==> src/rtl/pwm_multi_channel.sv <==
// Multi-channel PWM generator with one shared period counter.
// Programmable period and per-channel duty, edge- or center-aligned.
// Writes land in shadow registers and commit only at a period boundary,
// or on every clock while the generator is stopped.
// Ports:
//   clk, rst          clock, synchronous active-high reset
//   en                run enable
//   wr_en/sel/data    shadow write: sel<NUM_CH duty[sel], sel==NUM_CH period
//   mode_center       0 edge-aligned, 1 center-aligned (sampled at commit)
//   pwm_out           registered PWM outputs, bit i = channel i
//   period_start      pulse on the first output cycle of each period
module pwm_multi_channel #(
    parameter int NUM_CH         = 4,
    parameter int WIDTH          = 16,
    parameter int DEFAULT_PERIOD = 99,
    localparam int SEL_W         = $clog2(NUM_CH + 1)
) (
    input  logic              clk,
    input  logic              rst,
    input  logic              en,
    input  logic              wr_en,
    input  logic [SEL_W-1:0]  wr_sel,
    input  logic [WIDTH-1:0]  wr_data,
    input  logic              mode_center,
    output logic [NUM_CH-1:0] pwm_out,
    output logic              period_start
);

    localparam logic [WIDTH-1:0] DEF_P = WIDTH'(DEFAULT_PERIOD);
    localparam logic [WIDTH-1:0] ONE   = WIDTH'(1);

    logic [WIDTH-1:0]  sh_per_q;
    logic [WIDTH-1:0]  sh_duty_q [NUM_CH];
    logic [WIDTH-1:0]  per_q;
    logic [WIDTH-1:0]  duty_q [NUM_CH];
    logic              mode_q;
    logic [WIDTH-1:0]  cnt_q, cnt_d;
    logic              dir_q, dir_d;
    logic [NUM_CH-1:0] pwm_q, pwm_d;
    logic              ps_q, ps_d;
    logic              commit;

    // Counter next state. dir_q=1 means counting down (center mode only).
    // Comparing against P before stepping keeps cnt within 0..P.
    always_comb begin
        cnt_d = '0;
        dir_d = 1'b0;
        if (en && per_q != '0) begin
            if (mode_q && dir_q) begin
                cnt_d = cnt_q - ONE;
                dir_d = 1'b1;
            end else if (cnt_q < per_q) begin
                cnt_d = cnt_q + ONE;
            end else if (mode_q) begin
                cnt_d = per_q - ONE;
                dir_d = 1'b1;
            end
        end
        // Returning to 0 starts a new period, always counting up.
        if (cnt_d == '0) dir_d = 1'b0;
    end

    // Stopped: load every cycle. Running: load only when a period begins.
    assign commit = !en || (cnt_d == '0);

    always_comb begin
        pwm_d = '0;
        for (int i = 0; i < NUM_CH; i++) begin
            pwm_d[i] = en & (cnt_q < duty_q[i]);
        end
        ps_d = en & (cnt_q == '0);
    end

    always_ff @(posedge clk) begin
        if (rst) begin
            sh_per_q <= DEF_P;
            per_q    <= DEF_P;
            for (int i = 0; i < NUM_CH; i++) begin
                sh_duty_q[i] <= '0;
                duty_q[i]    <= '0;
            end
            mode_q   <= 1'b0;
            cnt_q    <= '0;
            dir_q    <= 1'b0;
            pwm_q    <= '0;
            ps_q     <= 1'b0;
        end else begin
            if (wr_en) begin
                if (wr_sel == SEL_W'(NUM_CH)) sh_per_q <= wr_data;
                for (int i = 0; i < NUM_CH; i++) begin
                    if (wr_sel == SEL_W'(i)) sh_duty_q[i] <= wr_data;
                end
            end
            // Shadow values sampled here predate this edge's write,
            // so a write coinciding with a commit waits a period.
            if (commit) begin
                per_q  <= sh_per_q;
                duty_q <= sh_duty_q;
                mode_q <= mode_center;
            end
            cnt_q <= cnt_d;
            dir_q <= dir_d;
            pwm_q <= pwm_d;
            ps_q  <= ps_d;
        end
    end

    assign pwm_out      = pwm_q;
    assign period_start = ps_q;

endmodule

==> config.mk <==
export PLATFORM = asap7
export DESIGN_NAME = pwm_multi_channel
export DESIGN_NICKNAME = d
export VERILOG_FILES = /design/src/rtl/pwm_multi_channel.sv
export SDC_FILE = /design/constraint.sdc
export NUM_CORES = 1
export LEC_CHECK = 0
export BUFFER_PORTS_ARGS = -buffer_cell BUFx2_ASAP7_75t_R
export CAP_MARGIN = 5
export CORE_ASPECT_RATIO = 1.25
export CORE_UTILIZATION = 50
export CORNER = TC
export CTS_CLUSTER_DIAMETER = 20
export CTS_CLUSTER_SIZE = 8
export DETAILED_ROUTE_END_ITERATION = 10
export PLACE_DENSITY = 0.68
export REMOVE_ABC_BUFFERS = 1
export SLEW_MARGIN = 10
export SYNTH_ARGS = -nofsm -noshare
export SYNTH_HDL_FRONTEND = slang
export SYNTH_SLANG_ARGS = --single-unit
==> constraint.sdc <==
# times in ps, capacitances in fF
create_clock -name clk -period 1610 [get_ports clk]
set_clock_uncertainty 10 [all_clocks]
set_input_delay 322 -clock clk [delete_from_list [all_inputs] [get_ports clk]]
set_output_delay 322 -clock clk [all_outputs]
set_load 5 [all_outputs]
# After elaboration in Yosys (flattened, before gate mapping)
# Cells that the tools add are included.
# Widths: inputs -> output; s select.
totals:
  ff_bits: 183
  input_bits: 24
  wordCells: 54
op_classes:
  n_reduce_logical: 14
  magnitude_cmp: 5
  mux: 7
  n_bitwise: 6
  eq_ne: 4
  add_sub_neg: 3
ops:
  columns: ["cell", "count"]
  rows:
  - ["$lt 16x16->1", 5]
  - ["$mux 16", 4]
  - ["$logic_not 16->1", 2]
  - ["$sub 16x1->16 const B", 2]
  - ["$add 16x1->16 const B", 1]
  - ["$reduce_bool 16->1", 1]
  - ["$reduce_and 2->1", 5]
  - ["$eq 3x2->1 const B", 2]
  - ["$and 1x1->1", 5]
  - ["$eq 3x1->1 const B", 1]
  - ["$eq 3x3->1 const B", 1]
  - ["$logic_not 3->1", 1]
  - ["$mux 1", 3]
  - ["$reduce_or 3->1", 1]
  - ["$logic_and 1x1->1", 2]
  - ["$logic_not 1->1", 1]
  - ["$logic_or 1x1->1", 1]
  - ["$not 1->1", 1]

# Longest topological paths before layout
# Gate-level depths: netlist of run 1.
depth:
  depth_word: 7
  mapped_depth: 16
  mapped_depth_nobuf: 11

# Worst setup path after synthesis of run 1
# Ideal clock, no wire load.
synth_path:
  kind: "input to register"
  startpoint: "input en"
  endpoint: "register dir_q"
  cell_stages: 9
  required_ps: 1579.3
  setup_slack_ps: 1003.4
  setup_time_ps: 20.7
  t_arrival_ps: 576.0
  cell_sequence: "NAND2x1 -> OR4x1 -> AO21x1 -> AND3x1 -> AND3x1 -> AND5x2 -> NAND3x2 -> BUFx6f -> AND4x1"
synth_via:
  elab_chain_len: 4
  word_cells_on_any_way: 5
  classes_between: "mux (1); bitwise (1); reduce/logical (3)"
synth_lines:
  columns: ["element", "line", "rtl"]
  rows:
  - ["start, declared", "20", "input logic en,"]
  - ["$logic_and 1x1->1 *", "48", "if (en && per_q != '0) begin"]
  - ["$mux 16", "48", null]
  - ["$logic_not 16->1", "60", "if (cnt_d == '0) dir_d = 1'b0;"]
  - ["$reduce_or 3->1 (no source line) *", null, null]
  - ["end signal, assigned", "102", "dir_q <= dir_d;"]
  - ["end, declared", "38", "logic dir_q, dir_d;"]
# Mark *: on every way between the ends. The rest lies on a longest branch, timed or not.
# A chain may end at the register's enable or synchronous reset.

# Final worst setup path of run 1
layout_path:
  startpoint: "register cnt_q[9]"
  endpoint: "register duty_q[38] in the netlist's numbering"
layout_via:
  elab_chain_len: 6
  word_cells_on_any_way: 8
  classes_between: "add/sub (2); order compare (1); mux (3); reduce/logical (2)"
layout_lines:
  columns: ["element", "line", "rtl"]
  rows:
  - ["start, declared", "37", "logic [WIDTH-1:0] cnt_q, cnt_d;"]
  - ["start signal, assigned", "101", "cnt_q <= cnt_d;"]
  - ["$add 16x1->16 / $lt 16x16->1 (equally long branches)", "53, 52", null]
  - ["$mux 16", "52", "end else if (cnt_q < per_q) begin"]
  - ["$mux 16 *", "49", "if (mode_q && dir_q) begin"]
  - ["$mux 16 *", "48", null]
  - ["$logic_not 16->1 *", "64", "assign commit = !en || (cnt_d == '0);"]
  - ["$logic_or 1x1->1 *", "64", null]
  - ["end signal, assigned", "98", "duty_q <= sh_duty_q;"]
  - ["end, declared", "35", "logic [WIDTH-1:0] duty_q [NUM_CH];"]
# Marked as above.

==> metrics.csv, run 1 <==
stage;metric;value;unit
layout;drive_gt1_share;32.30;%
setup_path;critical_path_arrival;967;ps
logic_synthesis;ys_seq_area_share;37.21;%
sta;slew-limit-headroom;13.13;%
power;finalPower;0.0003101;W
sta;setup_viol;0;
logic_synthesis;postSynthAreaPerCell;0.1428;um2
clocking;ctsHoldBuffers;0;
place;gp_congestion;0.5829;
global_routing;grt.total_usage;9.453;%
layout;multi_input_area;80.04;um2
setup_path;cp.required;1671;ps
detailed_routing;vias_per_cell;8.396;
clocking;max-clock-path-buffers;2;
power;p_leak;126.2;nW
layout;finish.utilization;52.54;%
layout;num_antenna_cells;0;
clocking;cts_setup_buffers;0;
logic_synthesis;yosys.area.top_type;DFFHQNx1;
logic_synthesis;netlist_area;143.4;um2
global_routing;grt_overflow;0;
layout;area_delta_synth_final;3.192;%
clocking;clkSlewWorstSetupHoldPaths;17;ps
hold_path;holdPathEnd;duty_q[0]$_SDFFE_PP0P_;
layout;fillers;1455;
detailed_routing;wl;2810;um
clocking;root_buffer;BUFx4;
logic_synthesis;syn_inst;1004;
setup_path;r2r_cells;13;
run;max-cap-violations;0;
die;die_w;17.15;um
detailed_routing;first_pass_iters;4;
detailed_routing;antenna_left;0;
die;ios;29;
sta;timing.hold.ws;47.60;ps
detailed_routing;drc_errors;0;
sta;fin_crit;906.6;ps
hold_path;holdCritStartpoint;duty_q[0]$_SDFFE_PP0P_;
sta;hold_viol_final;0;
die;fp-row-count;69;
detailed_routing;num_vias;9320;
clocking;clock-sinks;183;
logic_synthesis;yosys_warnings;1;
detailed_routing;routedWlPerCell;2.532;um
setup_path;setup.worst_path.class;reg2reg;
global_routing;grt_pass1_vias;8356;
die;die_y;20.93;um
layout;layout_common_cells;DFFHQNx1, NAND2x1, OA211x2, AND4x1, AOI211x1;
layout;nets;987;
hold_path;hold_depth;1;
sta;final.setup.tns;0;ps
setup_path;worstSetupEndpointType;flip-flop;
global_routing;grt_max_degree;83;
place;hpwl;1812;um
clocking;ctsHtreeMaxLevel;4;
layout;seq_area;53.36;um2
detailed_routing;dr_wl_m3;1441;um
outcome;outcome;finished clean;
logic_synthesis;synth_cell_types;41;
setup_path;setup.worst_path.start_class;flip-flop;
setup_path;r2r_slack;703;ps
logic_synthesis;ys_ff_latch;183;
power;powerDensity;2095;mW/mm2
clocking;insertion_delay;88;ps
die;start_util;50.91;%
detailed_routing;dr_wl_m4;156;um
die;core_region_area;281.7;um2
hold_path;min_path_type;reg2reg;
place;numPortBuffers;28;
detailed_routing;drtIter0Drc;231;
detailed_routing;drt-m2-wl;1167;um
clocking;cts_tree;done;
setup_path;r2r-end;duty_q[38]$_SDFFE_PP0P_;
setup_path;cp_max_fo;82;
sta;drv_slew;0;
global_routing;grt_pass1_wl;4391;um
power;ir_worst_vdd;856.4;uV
sta;rsz0062_at_grt;no;
layout;layout_commonest_cell;DFFHQNx1;
sta;min_period_over_period;56.31;%
setup_path;r2r_start;cnt_q[9]$_SDFF_PP0_;
logic_synthesis;synthDominantCellAreaShare;37.21;%
clocking;cts_buffers;17;
sta;max_freq;1.103;GHz
sta;worstMarginPinSlew;278.0;ps
die;die_area;359.0;um2
logic_synthesis;synth_area_leaders;DFFHQNx1, AOI211x1, OA211x2;
clocking;cts_resized;0;
==> metrics by stage <==
stage | std cells | cell area (um2) | setup WS, ps
CTS | 1110 | 148.0 | 757.7
global placement | 1082 | 142.7 | 750.1
floorplan | 904 | 135.6 | 728.7
detailed placement | 1082 | 142.7 | 752.6
finish | 1110 | 148.0 | 703.4
global route | 1110 | 148.0 | 686.8
==> worst max-delay path: stages (launching register included) <==
cell	delay (ps)
DFFHQNx1	77
INVx1	61
OR2x2	37
AND5x1	38
INVx1	14
OR3x1	53
AND2x2	39
OR4x1	41
OA211x2	40
OR2x2	23
BUFx3	57
NAND3x2	152
BUFx3	95
AOI211x1	49
==> power breakdown <==
part / internal (W) / switching, W
logic: 0.0000233 / 0.0000215
registers: 0.000144 / 0.00000769
clock network: 0.0000662 / 0.0000468
total: 0.000234 / 0.0000760
==> layer usage <==
layer	vias up	share of wire, %	GRT usage [%]
M1	3619	-	-
M2	5282	42	22.25
M3	377	51	19.76
M4	42	5.6	1.536
M5	0	1.6	2.231
M6	0	0	0
M7	-	0	0
==> layout make-up <==
class	count	area share, %
repair buffers	40	2.099
clock buffers	28	3.547
multi-input cells	671	54.09
well taps	138	2.719
inverters	50	1.488
flip-flops and latches	183	36.06
==> synth_stat cells <==
library cell  instances
OA22x2                1
BUFx4f                7
XNOR2x2              42
AND5x2                1
AOI211x1             79
NAND2x1              99
OAI21x1              10
AND3x1               16
AO211x2               1
OR4x2                 1
AOI22x1               7
AO222x2               1
AOI21x1              10
OA21x2               16
OA222x2               2
NOR2x1               18
AO22x1               17
BUFx3                10
MAJx2                26
OAI22x1               4
OA211x2              94
XOR2x2                7
AND5x1                8
NAND3x2               1
INVx1                50
AO21x1               20
AO221x1              15
DFFHQNx1            183
OR2x2                21
AO31x2                4
AND4x1               88
BUFx6f                1
OA31x2                2
NAND3x1               2
NOR3x1                3
OR3x1                17
AND2x2               25
BUFx2                82
AO32x1                4
OR4x1                 7
OR5x1                 2
==> state kept, by name (all words and copies together), names as in the netlist <==
| signal | count |
|---|---|
| duty_q | 64 |
| sh_duty_q | 64 |
| cnt_q | 16 |
| per_q | 16 |
| sh_per_q | 16 |
| pwm_out | 4 |
| dir_q | 1 |
| mode_q | 1 |
| period_start | 1 |
==> logic make-up (layout without fill, tap and decap cells) <==
family                   after synthesis  count (layout)  share of synthesized area (%)
adder cells (fa/ha/maj)               26              26                          2.379
XOR/XNOR                              49              49                          5.480
AO/OA/AOI/OAI                        287             287                          27.38
flip-flops                           183             183                          37.21
buffers and inverters                150             118                          6.974
AND/OR/NAND/NOR                      309             309                          20.58
==> how the worst max path moves through the flow <==
stage / slack (ps) / from / end
finish: 703 / cnt_q[9]$_SDFF_PP0_ / duty_q[38]$_SDFFE_PP0P_
global route: 687 / cnt_q[9]$_SDFF_PP0_ / duty_q[37]$_SDFFE_PP0P_
CTS: 758 / cnt_q[9]$_SDFF_PP0_ / dir_q$_SDFF_PP0_
detailed placement: 753 / en / dir_q$_SDFF_PP0_
global placement: 750 / en / dir_q$_SDFF_PP0_
floorplan: 729 / en / dir_q$_SDFF_PP0_
(Power assumes the default switching activity.)
==> run 2, diff against run 1 <==
Clock period 1610 ps to 940 ps, I/O delays scaled along.
==> metrics.csv, run 2 (same netlist as run 1, synthesis figures left out) <==
stage;metric;value;unit
setup_path;r2r-end;per_q[6]$_SDFFE_PP1P_;
die;start_util;50.91;%
sta;max_freq;1.463;GHz
die;die_w;17.15;um
sta;drv_slew;0;
clocking;cts_tree;done;
detailed_routing;drtIter0Drc;212;
sta;fin_crit;683.5;ps
detailed_routing;antenna_left;0;
detailed_routing;vias_per_cell;8.352;
layout;layout_commonest_cell;DFFHQNx1;
die;die_area;359.0;um2
hold_path;hold_depth;1;
layout;fillers;1393;
global_routing;grt_max_degree;82;
detailed_routing;wl;2778;um
clocking;ctsHoldBuffers;0;
setup_path;crit_slowest_cell;BUFx3;
layout;layout_common_cells;DFFHQNx1, NAND2x1, OA211x2, AND4x1, AOI211x1;
setup_path;cp_max_fo;81;
place;numPortBuffers;28;
detailed_routing;dr_wl_m3;1416;um
layout;nets;986;
layout;num_antenna_cells;0;
global_routing;grt_pass1_vias;8422;
run;max-cap-violations;0;
setup_path;critical_path_arrival;749;ps
die;fp-row-count;69;
setup_path;slowest_delay;84;ps
outcome;outcome;finished clean;
sta;slew-limit-headroom;27.36;%
detailed_routing;first_pass_iters;4;
setup_path;worstSetupEndpointType;flip-flop;
clocking;cts_resized;0;
power;ir_worst_vdd;1045;uV
die;ios;29;
clocking;clock-sinks;183;
setup_path;r2r_cells;12;
die;die_y;20.93;um
sta;min_period_over_period;72.71;%
setup_path;setup.worst_path.class;reg2reg;
clocking;max-clock-path-buffers;2;
global_routing;grt_overflow;0;
setup_path;crit_chain;AND4x1 -> AND4x1 -> NAND3x1 -> NAND2x1 -> OR4x1 -> AO21x1 -> AND3x1 -> AND3x1 -> AND5x2 -> BUFx3 -> AND5x1 -> AOI21x1;
sta;timing.hold.ws;49.24;ps
layout;top_regs;duty_q: 64 flops, sh_duty_q: 64 flops;
detailed_routing;dr_wl_m4;163;um
global_routing;grt_pass1_wl;4398;um
clocking;ctsHtreeMaxLevel;4;
detailed_routing;drt-m2-wl;1148;um
layout;drive_gt1_share;32.51;%
place;gp_congestion;0.5695;
setup_path;cp.required;1005;ps
setup_path;r2r_start;per_q[0]$_SDFFE_PP1P_;
sta;rsz0062_at_grt;no;
place;hpwl;1778;um
setup_path;r2r_slack;256;ps
clocking;root_buffer;BUFx4;
sta;setup_viol;0;
power;p_leak;126.2;nW
clocking;cts_buffers;17;
detailed_routing;drc_errors;0;
hold_path;min_path_type;reg2reg;
sta;worstMarginPinSlew;232.5;ps
hold_path;holdCritStartpoint;duty_q[17]$_SDFFE_PP0P_;
detailed_routing;routedWlPerCell;2.496;um
die;core_region_area;281.7;um2
clocking;cts_setup_buffers;0;
clocking;clkSlewWorstSetupHoldPaths;17;ps
power;powerDensity;3578;mW/mm2
setup_path;critPathBufInv;1;
detailed_routing;num_vias;9296;
setup_path;crit_family;simple AND/OR/NAND/NOR gates;
sta;hold_viol_final;0;
layout;area_delta_synth_final;3.233;%
setup_path;setup.worst_path.start_class;flip-flop;
hold_path;holdPathEnd;duty_q[17]$_SDFFE_PP0P_;
global_routing;grt.total_usage;9.431;%
sta;final.setup.tns;0;ps
clocking;insertion_delay;88;ps
run 2: final cells by class:
type                    instances  area, um2  share of cell area [%]
inverters                      50      2.202                   1.487
clock inverters                 4     0.3208                  0.2167
repair buffers                 39      3.076                   2.078
clock buffers                  28      5.016                   3.388
flip-flops and latches        183      53.36                   36.04
well taps                     138      4.024                   2.718
multi-input cells             671      80.04                   54.07
run 2: routing by layer:
layer  share of wire [%]  GRT usage (%)  vias to the layer above
M1                     -              -                     3621
M2                    41          22.14                     5243
M3                    51          19.60                      385
M4                   5.9          1.730                       47
M5                   1.8          2.220                        0
M6                     0              0                        0
M7                     0              0                        -
run 2: where the power goes:
part | internal (W) | total [W] | leakage [nW] | switching (W)
combinational | 0.0000398 | 0.0000765 | 77.8 | 0.0000366
sequential | 0.000247 | 0.000260 | 40.7 | 0.0000130
clock | 0.000109 | 0.000193 | 7.64 | 0.0000837
run 2: stage by stage:
step,utilization (%),cell area (um2),power (W),setup slack (ps),instances
after floorplan,-,135.6,0.0003285,162.3,904
after global placement,50.66,142.7,0.0003448,287.6,1081
after detailed placement,50.66,142.7,0.0003446,282.9,1081
after CTS,52.56,148.0,0.0005325,282.8,1113
after global routing,52.56,148.0,0.0005427,248.1,1113
final,52.56,148.0,0.0005298,256.5,1113
run 2: worst max-delay path by stage:
stage / startpoint / to / slack (ps) / cells past startpoint
final: per_q[0]$_SDFFE_PP1P_ / per_q[6]$_SDFFE_PP1P_ / 256 / 12
after floorplan: cnt_q[9]$_SDFF_PP0_ / dir_q$_SDFF_PP0_ / 162 / 11
after global placement: cnt_q[9]$_SDFF_PP0_ / dir_q$_SDFF_PP0_ / 288 / 12
after global routing: per_q[0]$_SDFFE_PP1P_ / per_q[6]$_SDFFE_PP1P_ / 248 / 12
after CTS: per_q[0]$_SDFFE_PP1P_ / per_q[1]$_SDFFE_PP1P_ / 283 / 12
after detailed placement: cnt_q[9]$_SDFF_PP0_ / dir_q$_SDFF_PP0_ / 283 / 12
